File: src/rtl/lsu_pkg.sv
// Shared types for the byte-serial load/store unit.
// funct3 encodings, FSM states and beat-count helper.
package lsu_pkg;

    localparam logic [2:0] F3_B  = 3'b000;
    localparam logic [2:0] F3_H  = 3'b001;
    localparam logic [2:0] F3_W  = 3'b010;
    localparam logic [2:0] F3_D  = 3'b011;
    localparam logic [2:0] F3_BU = 3'b100;
    localparam logic [2:0] F3_HU = 3'b101;
    localparam logic [2:0] F3_WU = 3'b110;
    localparam logic [2:0] F3_XX = 3'b111;

    typedef enum logic [1:0] {
        IDLE = 2'd0,
        XFER = 2'd1,
        RESP = 2'd2
    } state_e;

    // Access size in bytes: 1, 2, 4 or 8, from the low two funct3 bits.
    function automatic logic [3:0] beat_count(input logic [2:0] f3);
        return 4'd1 << f3[1:0];
    endfunction

    function automatic logic f3_illegal(input logic store,
                                        input logic [2:0] f3);
        return store ? f3[2] : (f3 == F3_XX);
    endfunction

endpackage

File: src/rtl/lsu_extend.sv
// Sign/zero extension of assembled load data to 64 bits.
// Pure combinational; ld passes through unchanged.
module lsu_extend
    import lsu_pkg::*;
(
    input  logic [63:0] i_raw,
    input  logic [2:0]  i_funct3,
    output logic [63:0] o_ext
);

    always_comb begin
        o_ext = i_raw;
        case (i_funct3)
            F3_B:    o_ext = {{56{i_raw[7]}},  i_raw[7:0]};
            F3_H:    o_ext = {{48{i_raw[15]}}, i_raw[15:0]};
            F3_W:    o_ext = {{32{i_raw[31]}}, i_raw[31:0]};
            F3_BU:   o_ext = {56'd0, i_raw[7:0]};
            F3_HU:   o_ext = {48'd0, i_raw[15:0]};
            F3_WU:   o_ext = {32'd0, i_raw[31:0]};
            default: o_ext = i_raw;
        endcase
    end

endmodule

File: src/rtl/load_store_unit.sv
// Byte-serial RV64 load/store initiator, little-endian.
// Define MISALIGN_TRAP_EN to reject accesses not aligned to their size.
module load_store_unit
    import lsu_pkg::*;
#(
    parameter int AW = 6
) (
    input  logic          clk,
    input  logic          rst_n,
    input  logic          req_valid,
    output logic          req_ready,
    input  logic          req_store,
    input  logic [2:0]    req_funct3,
    input  logic [63:0]   req_addr,
    input  logic [63:0]   req_wdata,
    output logic          resp_valid,
    output logic [63:0]   resp_data,
    output logic          resp_err,
    output logic [AW-1:0] mem_addr,
    output logic          mem_re,
    output logic          mem_we,
    output logic [7:0]    mem_wdata,
    input  logic [7:0]    mem_rdata
);

    state_e        r_state;
    logic [2:0]    r_cnt;
    logic [AW-1:0] r_base;
    logic [63:0]   r_wdata;
    logic [2:0]    r_f3;
    logic          r_store;
    logic [63:0]   r_data;

    logic          r_req_ready;
    logic          r_resp_valid;
    logic          r_resp_err;
    logic          r_mem_re;
    logic          r_mem_we;
    logic [AW-1:0] r_mem_addr;
    logic [7:0]    r_mem_wdata;

    logic          w_req_bad;
    logic          w_req_mis;
    logic          w_req_err;
    logic [3:0]    w_nbytes;
    logic          w_last;
    logic [2:0]    w_next_cnt;
    logic [63:0]   w_ext;
    logic          w_unused;

    assign w_unused  = ^req_addr[63:AW];
    assign w_req_bad = f3_illegal(req_store, req_funct3);

`ifdef MISALIGN_TRAP_EN
    logic [2:0] w_req_mask;
    assign w_req_mask = 3'(beat_count(req_funct3) - 4'd1);
    assign w_req_mis  = |(req_addr[2:0] & w_req_mask);
`else
    assign w_req_mis  = 1'b0;
`endif

    assign w_req_err  = w_req_bad | w_req_mis;
    assign w_nbytes   = beat_count(r_f3);
    assign w_last     = ({1'b0, r_cnt} == (w_nbytes - 4'd1));
    assign w_next_cnt = r_cnt + 3'd1;

    lsu_extend u_extend (
        .i_raw    (r_data),
        .i_funct3 (r_f3),
        .o_ext    (w_ext)
    );

    always_ff @(posedge clk or negedge rst_n) begin
        if (!rst_n) begin
            r_state      <= IDLE;
            r_cnt        <= '0;
            r_base       <= '0;
            r_wdata      <= '0;
            r_f3         <= '0;
            r_store      <= 1'b0;
            r_data       <= '0;
            r_req_ready  <= 1'b1;
            r_resp_valid <= 1'b0;
            r_resp_err   <= 1'b0;
            r_mem_re     <= 1'b0;
            r_mem_we     <= 1'b0;
            r_mem_addr   <= '0;
            r_mem_wdata  <= '0;
        end else begin
            case (r_state)
                IDLE: begin
                    if (req_valid) begin
                        r_base      <= req_addr[AW-1:0];
                        r_wdata     <= req_wdata;
                        r_f3        <= req_funct3;
                        r_store     <= req_store;
                        r_cnt       <= '0;
                        r_data      <= '0;
                        r_req_ready <= 1'b0;
                        if (w_req_err) begin
                            r_state      <= RESP;
                            r_resp_valid <= 1'b1;
                            r_resp_err   <= 1'b1;
                        end else begin
                            r_state     <= XFER;
                            r_mem_re    <= !req_store;
                            r_mem_we    <= req_store;
                            r_mem_addr  <= req_addr[AW-1:0];
                            r_mem_wdata <= req_wdata[7:0];
                        end
                    end
                end
                XFER: begin
                    if (!r_store) begin
                        r_data[8*r_cnt +: 8] <= mem_rdata;
                    end
                    if (w_last) begin
                        r_state      <= RESP;
                        r_mem_re     <= 1'b0;
                        r_mem_we     <= 1'b0;
                        r_mem_addr   <= '0;
                        r_mem_wdata  <= '0;
                        r_resp_valid <= 1'b1;
                    end else begin
                        // Address wraps modulo 2^AW by truncation.
                        r_cnt       <= w_next_cnt;
                        r_mem_addr  <= r_base + AW'(w_next_cnt);
                        r_mem_wdata <= r_wdata[8*w_next_cnt +: 8];
                    end
                end
                RESP: begin
                    r_state      <= IDLE;
                    r_resp_valid <= 1'b0;
                    r_resp_err   <= 1'b0;
                    r_req_ready  <= 1'b1;
                end
                default: begin
                    r_state     <= IDLE;
                    r_req_ready <= 1'b1;
                end
            endcase
        end
    end

    assign req_ready  = r_req_ready;
    assign resp_valid = r_resp_valid;
    assign resp_err   = r_resp_err;
    assign mem_re     = r_mem_re;
    assign mem_we     = r_mem_we;
    assign mem_addr   = r_mem_addr;
    assign mem_wdata  = r_mem_wdata;
    assign resp_data  = (r_resp_valid && !r_store && !r_resp_err)
                        ? w_ext : 64'd0;

endmodule
File: config.mk
export PLATFORM = asap7
export DESIGN_NAME = load_store_unit
export DESIGN_NICKNAME = d
export VERILOG_FILES = /design/src/rtl/lsu_pkg.sv /design/src/rtl/lsu_extend.sv /design/src/rtl/load_store_unit.sv
export SDC_FILE = /design/constraint.sdc
export NUM_CORES = 1
export LEC_CHECK = 0
export ABC_AREA = 0
export BUFFER_PORTS_ARGS = -buffer_cell BUFx4_ASAP7_75t_R
export CORE_MARGIN = 1.2
export CORE_UTILIZATION = 56
export CORNER = TC
export DETAILED_ROUTE_END_ITERATION = 7
export PLACE_DENSITY = 0.83
export SLEW_MARGIN = 5
export SYNTH_ARGS = -nofsm -noshare
export SYNTH_HDL_FRONTEND = slang
export SYNTH_SLANG_ARGS = --single-unit
File: constraint.sdc
# times in ps, capacitances in fF
create_clock -name clk -period 420 [get_ports clk]
set_input_delay 84 -clock clk [delete_from_list [all_inputs] [get_ports clk]]
set_output_delay 84 -clock clk [all_outputs]
set_load 2 [all_outputs]
==> results of run 1 <==
[flip-flops by register name, indices dropped and copies added, names as in the netlist]
register	count
r_data	64
r_wdata	64
mem_wdata	8
mem_addr	6
r_base	6
r_cnt	3
r_f3	3
r_state	2
mem_re	1
mem_we	1
r_store	1
req_ready	1
resp_err	1
resp_valid	1
[through the flow]
stage	instance area [um2]	hold slack, ps
detailed placement	150.8	57.27
global placement	150.8	57.15
CTS	156.2	25.82
global route	158.4	16.04
finish	158.4	18.66
floorplan	134.0	55.41
[routing by layer]
layer / GRT usage, % / routed length [um] / up-vias / part of all wire, %
M2: 24.68 / 921 / 4941 / 34
M5: 2.342 / 83 / 0 / 3.0
M4: 3.556 / 357 / 81 / 13
M3: 22.19 / 1372 / 696 / 50
M1: - / - / 3446 / -
M6: 0 / 0 / 0 / 0
M7: 0 / 0 / - / 0
[critical path, cell delays in order, from the launching register on]
cell         delay, ps
DFFASRHQNx1         79
NAND2x1             14
OA211x2             40
AO21x2              37
AND2x6              31
OA21x2              28
BUFx6f              17
[cell type report]
| class | count | share of cell area, % |
|---|---|---|
| Inverter | 101 | 2.862 |
| Clock buffer | 25 | 2.935 |
| Multi-Input combinational cell | 556 | 35.47 |
| Sequential cell | 162 | 38.76 |
| Clock inverter | 6 | 0.3221 |
| Tie cell | 162 | 4.472 |
| Timing Repair Buffer | 188 | 13.15 |
| Tap cell | 110 | 2.024 |
[synthesized netlist by cell type (4+ instances only)]
cell and count:
AND2x2 24, AND3x1 13, AND4x1 10, AO21x1 107, AO22x1 16, AO32x1 24, AOI21x1 12, BUFx2 62
BUFx3 4, DFFASRHQNx1 162, INVx1 98, NAND2x1 54, NOR2x1 121, OA211x2 34, OA21x2 53, OA22x2 9
OAI21x1 4, OAI22x1 32, OR3x1 19, OR4x1 7, XNOR2x2 4
[kinds of logic after synthesis]
family	synth area share, %
AND/OR/NAND/NOR	17.63
other	0.03445
XOR/XNOR	0.5053
adder cells (fa/ha/maj)	0.4249
AO/OA/AOI/OAI	25.21
flip-flops	48.37
buffers and inverters	7.832
[what timing repair did]
item / CTS / global route
setup buffers: 1 / 2
gates cloned: 0 / 3
hold buffers: 0 / 0
pin swaps: 2 / 34
endpoints found under the setup margin: 59 / 62
resized for setup: 9 / 71
[report_power, final]
group | switching [mW] | internal [mW] | total (mW)
combinational | 0.692 | 0.597 | 1.29
clock | 0.171 | 0.231 | 0.401
sequential | 0.151 | 0.647 | 0.797
total | 1.01 | 1.47 | 2.49
[path summary, 6_finish.rpt]
kind	startpoint	endpoint	slack, ps
setup / recovery	r_f3[0]$_DFFE_PN0P_	resp_data[57]	2
hold / removal	rst_n	r_data[22]$_DFFE_PN0P_	19
setup reg to reg	r_cnt[1]$_DFFE_PN0P_	mem_addr[3]$_DFFE_PN0P_	45
hold reg to reg	r_data[8]$_DFFE_PN0P_	r_data[8]$_DFFE_PN0P_	57
max in group asynchronous	rst_n	r_wdata[12]$_DFFE_PN0P_	265
min in group clk	req_wdata[63]	r_wdata[63]$_DFFE_PN0P_	25
==> impl_metrics.json, run 1 <==
{
  "crit_path_end_kind": "primary output",
  "port-buffer-count": 167,
  "via_count_of_the_first_global_routing_pass": 8378,
  "syn_inst": 886,
  "final-hold-violation-count": 0,
  "netlist_top_cells_area": "DFFASRHQNx1, NOR2x1, AO21x1, OA21x2, NAND2x1",
  "cp_max_fo": 8,
  "hpwl_reported_at_the_end_of_detailed_placement_um": 1979,
  "synth-async-reset-ratio_pct": 100.0,
  "postSynthRegisterBits": 162,
  "number_of_placed_cells_counting_well_taps": 1273,
  "chipWidth_um": 17.46,
  "track_usage_pct": 10.77,
  "unrepaired_setup_endpoints_after_global_routing": "true",
  "via_per_inst": 6.995,
  "final_util_pct": 71.07,
  "synth_cell_type_count": 34,
  "floorplan.initialDensity_pct": 56.95,
  "vdd_drop_max_v": 0.006786,
  "cts.sinks": 162,
  "cts_tree": "done",
  "worst_setup_hold_path_clk_slew_ps": 18,
  "cp_data_required_time_ps": 336,
  "drc": 0,
  "maximum_number_of_pins_on_one_net_before_global_route_repair": 65,
  "setup_failing_eps_final": 0,
  "ctsRootBufferMaster": "BUFx4",
  "fp-row-count": 55,
  "run_status": "finished clean",
  "ys_seq_area_share_pct": 48.37,
  "drv_cap": 0,
  "skew_ps": 7.069,
  "place_ws_ps": 45.93,
  "insertedDiodeCount": 0,
  "yosys.area.top_type_share_pct": 48.37,
  "detail_route.iter0.violations": 255,
  "post-route-min-period_ps": 417.8,
  "layout-area-overhead-vs-synth_pct": 24.79,
  "fp.dieH_um": 17.46,
  "core-area_um2": 222.9,
  "layout.cells.most_common_list": "DFFASRHQNx1, TIEHIx1, BUFx4, NOR2x1, AO21x1",
  "pre_repair_dr_iteration_count": 4,
  "drive_above_1_share_pct": 29.83,
  "drt-total-wl_um": 2734,
  "fin_setup_tns_ps": 0,
  "setup_ws_ps": 2.232,
  "num_io_pins": 226,
  "layout_worst_path_cycle_share_pct": 99.47,
  "totalPowerFinal_mw": 2.488,
  "yosysTopAreaCell": "DFFASRHQNx1",
  "max_freq_mhz": 2394,
  "synth_area_per_cell_um2": 0.1433,
  "htree_levels": 4,
  "num-nets-final": 1333,
  "dr_vias": 9164,
  "route.detailed.wl_per_inst_um": 2.087,
  "startpoint_type": "flop",
  "instances_no_fill": 1310,
  "gpl.final_weighted_congestion": 0.5596,
  "multi_input_comb_area_um2": 56.21,
  "timing.slew.headroom_pct": 43.72,
  "crit_type": "flop to primary output",
  "critPathArrivalTime_ps": 334,
  "insertion_delay_ps": 86,
  "min_path_type": "primary input to asynchronous set/reset pin",
  "power_density_mw_per_mm2": 15700,
  "total_leakage_power_nw": 119.7,
  "syn-cell-area_um2": 127.0,
  "global_route.overflow_total": 0,
  "r2r_cells": 7,
  "seq_area_um2": 61.41,
  "timing.final.max_slew_violations": 0,
  "worst-slew-pin-transition_ps": 180.1,
  "grt_pass1_wl_um": 4265,
  "synthFlopType": "DFFASRHQNx1",
  "filler_cell_count": 1129,
  "yosysWarnings": 1,
  "ant_nets": 0,
  "dieArea_um2": 304.7,
  "cts.path.max_buffers": 2,
  "cts_made_buffers": 17
}
No activity file was read; power rests on OpenSTA's default activity.
==> run 2: changes to the inputs <==
--- a/config.mk
+++ b/config.mk
@@ -11,6 +11,7 @@
 export CORE_UTILIZATION = 56
 export CORNER = TC
 export DETAILED_ROUTE_END_ITERATION = 7
+export MAX_ROUTING_LAYER = M5
 export PLACE_DENSITY = 0.83
 export SLEW_MARGIN = 5
 export SYNTH_ARGS = -nofsm -noshare
==> impl_metrics.json, run 2 (synthesis gave the netlist of run 1 again) <==
{
  "cts.path.max_buffers": 2,
  "power_frac_clock_pct": 16.1,
  "routed-wl-m4_um": 328,
  "crit_type": "flop to primary output",
  "fin_setup_tns_ps": -12.97,
  "sw_ratio_pct": 41.07,
  "post-route-min-period_ps": 421.3,
  "ant_nets": 0,
  "cts.sinks": 162,
  "floorplan.initialDensity_pct": 56.95,
  "max_freq_mhz": 2374,
  "min_path_type": "primary input to asynchronous set/reset pin",
  "insertedDiodeCount": 0,
  "p_switching_mw": 1.017,
  "power_frac_seq_pct": 32.2,
  "final_util_pct": 70.70,
  "num-nets-final": 1331,
  "startpoint_type": "flop",
  "worst_setup_hold_path_clk_slew_ps": 17,
  "cp_max_fo": 16,
  "pre_repair_dr_iteration_count": 4,
  "port-buffer-count": 167,
  "maximum_number_of_pins_on_one_net_before_global_route_repair": 84,
  "cts_made_buffers": 17,
  "m3_wirelength_um": 1366,
  "timing.final.max_slew_violations": 0,
  "drc": 0,
  "drv_cap": 0,
  "vdd_drop_max_v": 0.006305,
  "critPathArrivalTime_ps": 337,
  "final-hold-violation-count": 0,
  "failed_checks": "negative setup slack",
  "ctsRootBufferMaster": "BUFx4",
  "crit_path_end_kind": "primary output",
  "power_density_mw_per_mm2": 15710,
  "worst-slew-pin-transition_ps": 179.0,
  "wl_m2_um": 937,
  "num_io_pins": 226,
  "via_per_inst": 6.912,
  "dieArea_um2": 304.7,
  "setup_ws_ps": -1.252,
  "layout_worst_path_cycle_share_pct": 100.3,
  "totalPowerFinal_mw": 2.477,
  "skew_ps": 5.644,
  "track_usage_pct": 14.11,
  "unrepaired_setup_endpoints_after_global_routing": "true",
  "detail_route.iter0.violations": 263,
  "via_count_of_the_first_global_routing_pass": 8355,
  "postPlaceCellArea_um2": 150.9,
  "holdBufCountCts": 0,
  "combinationalPowerShare_pct": 51.7,
  "insertion_delay_ps": 84,
  "route.detailed.wl_per_inst_um": 2.085,
  "htree_levels": 4,
  "cts_tree": "done",
  "cp_data_required_time_ps": 336,
  "drive_above_1_share_pct": 29.72,
  "dr_vias": 9041,
  "filler_cell_count": 1136,
  "power_report.internal_total_mw": 1.459,
  "hpwl_reported_at_the_end_of_detailed_placement_um": 1988,
  "core-area_um2": 222.9,
  "layout.cells.most_common_list": "DFFASRHQNx1, TIEHIx1, BUFx4, NOR2x1, AO21x1",
  "fp.dieH_um": 17.46,
  "drt-total-wl_um": 2727,
  "total_leakage_power_nw": 116.6,
  "grt_pass1_wl_um": 4261,
  "timing.slew.headroom_pct": 44.05,
  "layout.cell_area.non_filler_um2": 157.6,
  "highest_layer": "M5",
  "fp-row-count": 55,
  "run_status": "finished, violations left",
  "hold_ws_ps": 22.78,
  "setup_failing_eps_final": 13,
  "global_route.overflow_total": 0,
  "gpl.final_weighted_congestion": 0.6172,
  "chipWidth_um": 17.46,
  "layout-area-overhead-vs-synth_pct": 24.14
}
run 2: metal layers:
layer,track usage (%),vias to the layer above
M7,-,-
M6,-,0
M5,2.901,0
M4,2.837,85
M3,22.26,660
M2,25.07,4856
M1,-,3440
run 2: layout make-up:
class                           count  area, um2  share of cell area (%)
Multi-Input combinational cell    555      56.06                   35.57
Clock inverter                      9     0.8456                  0.5365
Tie cell                          162      7.086                   4.496
Sequential cell                   162      61.41                   38.96
Inverter                          101      4.534                   2.877
Clock buffer                       22      4.257                   2.701
Timing Repair Buffer              187      20.21                   12.82
Tap cell                          110      3.208                   2.035
run 2: through the flow:
stage / setup slack (ps) / std cells
after global placement: 50.51 / 1271
after global routing: -12.66 / 1308
after CTS: -0.2638 / 1303
after detailed placement: 47.46 / 1271
after floorplan: 48.14 / 1047
final: -1.252 / 1308
run 2: worst max-delay path, stage by stage (launching register included):
cell and delay, ps:
DFFASRHQNx1 78, NAND2x1 13, OA211x2 39, AO21x2 35, AND2x4 32, OA21x2 27
BUFx4 27
run 2: power by group through the flow:
stage | Clock (mW) | Combinational, mW | Sequential (mW)
after floorplan | 0 | 1.08 | 0.772
after global placement | 0 | 1.24 | 0.798
after detailed placement | 0 | 1.25 | 0.802
after CTS | 0.400 | 1.26 | 0.794
after global routing | 0.414 | 1.34 | 0.809
final | 0.399 | 1.28 | 0.796
run 2: path summary, 6_finish.rpt:
kind / depth (start not counted) / slack, ps / from / to
setup / recovery: 6 / -1 / r_f3[0]$_DFFE_PN0P_ / resp_data[55]
hold / removal: 1 / 23 / rst_n / r_data[19]$_DFFE_PN0P_
setup reg to reg: 7 / 44 / r_cnt[1]$_DFFE_PN0P_ / mem_addr[3]$_DFFE_PN0P_
hold reg to reg: 1 / 57 / r_data[14]$_DFFE_PN0P_ / r_data[14]$_DFFE_PN0P_
max in group asynchronous: 2 / 270 / rst_n / r_wdata[19]$_DFFE_PN0P_
min in group clk: 2 / 26 / req_wdata[63] / r_wdata[63]$_DFFE_PN0P_
run 2: what timing repair did:
item,CTS,global route
endpoints found under the setup margin,63,64
resized for setup,9,35
pin swaps,2,11
setup buffers,1,3
gates cloned,0,2
==> run 3: changes to the inputs <==
--- a/config.mk
+++ b/config.mk
@@ -8,11 +8,12 @@
 export ABC_AREA = 0
 export BUFFER_PORTS_ARGS = -buffer_cell BUFx4_ASAP7_75t_R
 export CORE_MARGIN = 1.2
-export CORE_UTILIZATION = 56
+export CORE_UTILIZATION = 57
 export CORNER = TC
+export CTS_BUF_LIST = BUFx4_ASAP7_75t_R BUFx8_ASAP7_75t_R
 export DETAILED_ROUTE_END_ITERATION = 7
 export MAX_ROUTING_LAYER = M5
-export PLACE_DENSITY = 0.83
+export PLACE_DENSITY = 0.84
 export SLEW_MARGIN = 5
 export SYNTH_ARGS = -nofsm -noshare
 export SYNTH_HDL_FRONTEND = slang
==> impl_metrics.json, run 3 (synthesis gave the netlist of run 1 again) <==
{
  "timing.slew.headroom_pct": 25.43,
  "number_of_placed_cells_counting_well_taps": 1267,
  "fp.dieH_um": 17.32,
  "power_density_mw_per_mm2": 15390,
  "num_io_pins": 226,
  "floorplan.initialDensity_pct": 58.64,
  "setup_failing_eps_final": 0,
  "fp-row-count": 54,
  "track_usage_pct": 14.18,
  "instances_no_fill": 1303,
  "ctsRootBufferMaster": "BUFx4",
  "core-area_um2": 216.5,
  "r2r_cells": 8,
  "holdBufCountCts": 0,
  "wl_m2_um": 955,
  "mostFrequentLayoutCell": "BUFx4",
  "crit_path_end_kind": "primary output",
  "crit_chain": "NAND2x1 > OA211x2 > AO21x1 > AND2x6 > OA21x2 > BUFx4",
  "layout-area-overhead-vs-synth_pct": 22.27,
  "total_leakage_power_nw": 111.1,
  "layout.cell_area.non_filler_um2": 155.2,
  "cts_made_buffers": 17,
  "crit_type": "flop to primary output",
  "cts.path.max_buffers": 2,
  "route.detailed.wl_per_inst_um": 2.072,
  "drive_above_1_share_pct": 29.46,
  "timing.critical_path.from": "r_f3[0]$_DFFE_PN0P_",
  "run_status": "finished clean",
  "num-nets-final": 1327,
  "routed-wl-m4_um": 336,
  "max_freq_mhz": 2421,
  "htree_levels": 4,
  "ant_nets": 0,
  "dieArea_um2": 300.1,
  "final_util_pct": 71.70,
  "setup_ws_ps": 6.984,
  "timing.critical_path.slowest_cell_delay_ps": 72,
  "detail_route.iter0.violations": 263,
  "wp_depth": 6,
  "rrSetupSlack_ps": 43,
  "cts.sinks": 162,
  "port-buffer-count": 167,
  "cp_data_required_time_ps": 336,
  "crit_end": "resp_data[33]",
  "dr_vias": 9222,
  "postPlaceCellArea_um2": 150.3,
  "m3_wirelength_um": 1306,
  "cts_tree": "done",
  "post-route-min-period_ps": 413.0,
  "via_count_of_the_first_global_routing_pass": 8233,
  "skew_ps": 5.511,
  "insertion_delay_ps": 80,
  "worst-slew-pin-transition_ps": 238.6,
  "grt_pass1_wl_um": 4248,
  "drc": 0,
  "timing.final.max_slew_violations": 0,
  "layout.cells.most_common_list": "BUFx4, DFFASRHQNx1, TIEHIx1, NOR2x1, AO21x1",
  "final-hold-violation-count": 0,
  "critical_path_buf_inv_count": 1,
  "layout_worst_path_cycle_share_pct": 98.34,
  "critPathArrivalTime_ps": 329,
  "place_ws_ps": 47.08,
  "vdd_drop_max_v": 0.006046,
  "insertedDiodeCount": 0,
  "drv_cap": 0,
  "via_per_inst": 7.078,
  "min_path_type": "primary input to asynchronous set/reset pin",
  "fin_setup_tns_ps": 0,
  "global_route.overflow_total": 0,
  "gpl.final_weighted_congestion": 0.6223,
  "reg2reg_from": "r_cnt[0]$_DFFE_PN0P_",
  "totalPowerFinal_mw": 2.389,
  "worst_path_max_delay_cell": "DFFASRHQNx1",
  "chipWidth_um": 17.32,
  "hold_ws_ps": 13.93,
  "hpwl_reported_at_the_end_of_detailed_placement_um": 1985,
  "worst_setup_hold_path_clk_slew_ps": 19,
  "drt-total-wl_um": 2700,
  "unrepaired_setup_endpoints_after_global_routing": "true",
  "critical-path-top-delay-family": "compound AO/OA/AOI/OAI gates",
  "cp_max_fo": 32,
  "maximum_number_of_pins_on_one_net_before_global_route_repair": 83,
  "startpoint_type": "flop",
  "regToRegEndpoint": "mem_addr[5]$_DFFE_PN0P_",
  "pre_repair_dr_iteration_count": 4
}
run 3: cell count changes in the layout (fill, tap and decap cells not counted), sizes merged:
cell,delta
INV,+3
AND2,-2
BUF,-4
run 3: repair_timing:
item,CTS,global route
resized for setup,6,2
pin swaps,0,2
setup buffers,2,2
endpoints found under the setup margin,46,46
run 3: cell type report:
type                            count  area [um2]
Clock buffer                       20       3.281
Clock inverter                     12       1.021
Fill cell                        1111       61.28
Inverter                          101       4.534
Multi-Input combinational cell    553       55.67
Sequential cell                   162       61.41
Tap cell                          108       3.149
Tie cell                          162       7.086
Timing Repair Buffer              185       19.09
run 3: how the worst min path moves through the flow:
stage,start,to,slack (ps),cells past startpoint
4_1_cts,rst_n,r_data[62]$_DFFE_PN0P_,17,1
2_1_floorplan,req_ready$_DFFE_PN1P_,req_ready$_DFFE_PN1P_,55,1
3_3_place_gp,r_data[11]$_DFFE_PN0P_,r_data[11]$_DFFE_PN0P_,57,1
3_5_place_dp,r_data[8]$_DFFE_PN0P_,r_data[8]$_DFFE_PN0P_,57,1
6_report,rst_n,r_data[62]$_DFFE_PN0P_,14,1
5_1_grt,rst_n,r_data[62]$_DFFE_PN0P_,10,1
run 3: routing by layer:
| metal | share of wire, % | up-vias | GRT usage (%) |
|---|---|---|---|
| M1 | - | 3431 | - |
| M5 | 3.7 | 0 | 3.201 |
| M3 | 48 | 756 | 21.01 |
| M4 | 12 | 97 | 2.754 |
| M6 | 0 | 0 | - |
| M2 | 35 | 4938 | 26.70 |
| M7 | 0 | - | - |
run 3: where the power goes:
group	switching, mW	internal (mW)
logic	0.683	0.578
clock network	0.172	0.162
registers	0.149	0.645
total	1.00	1.38
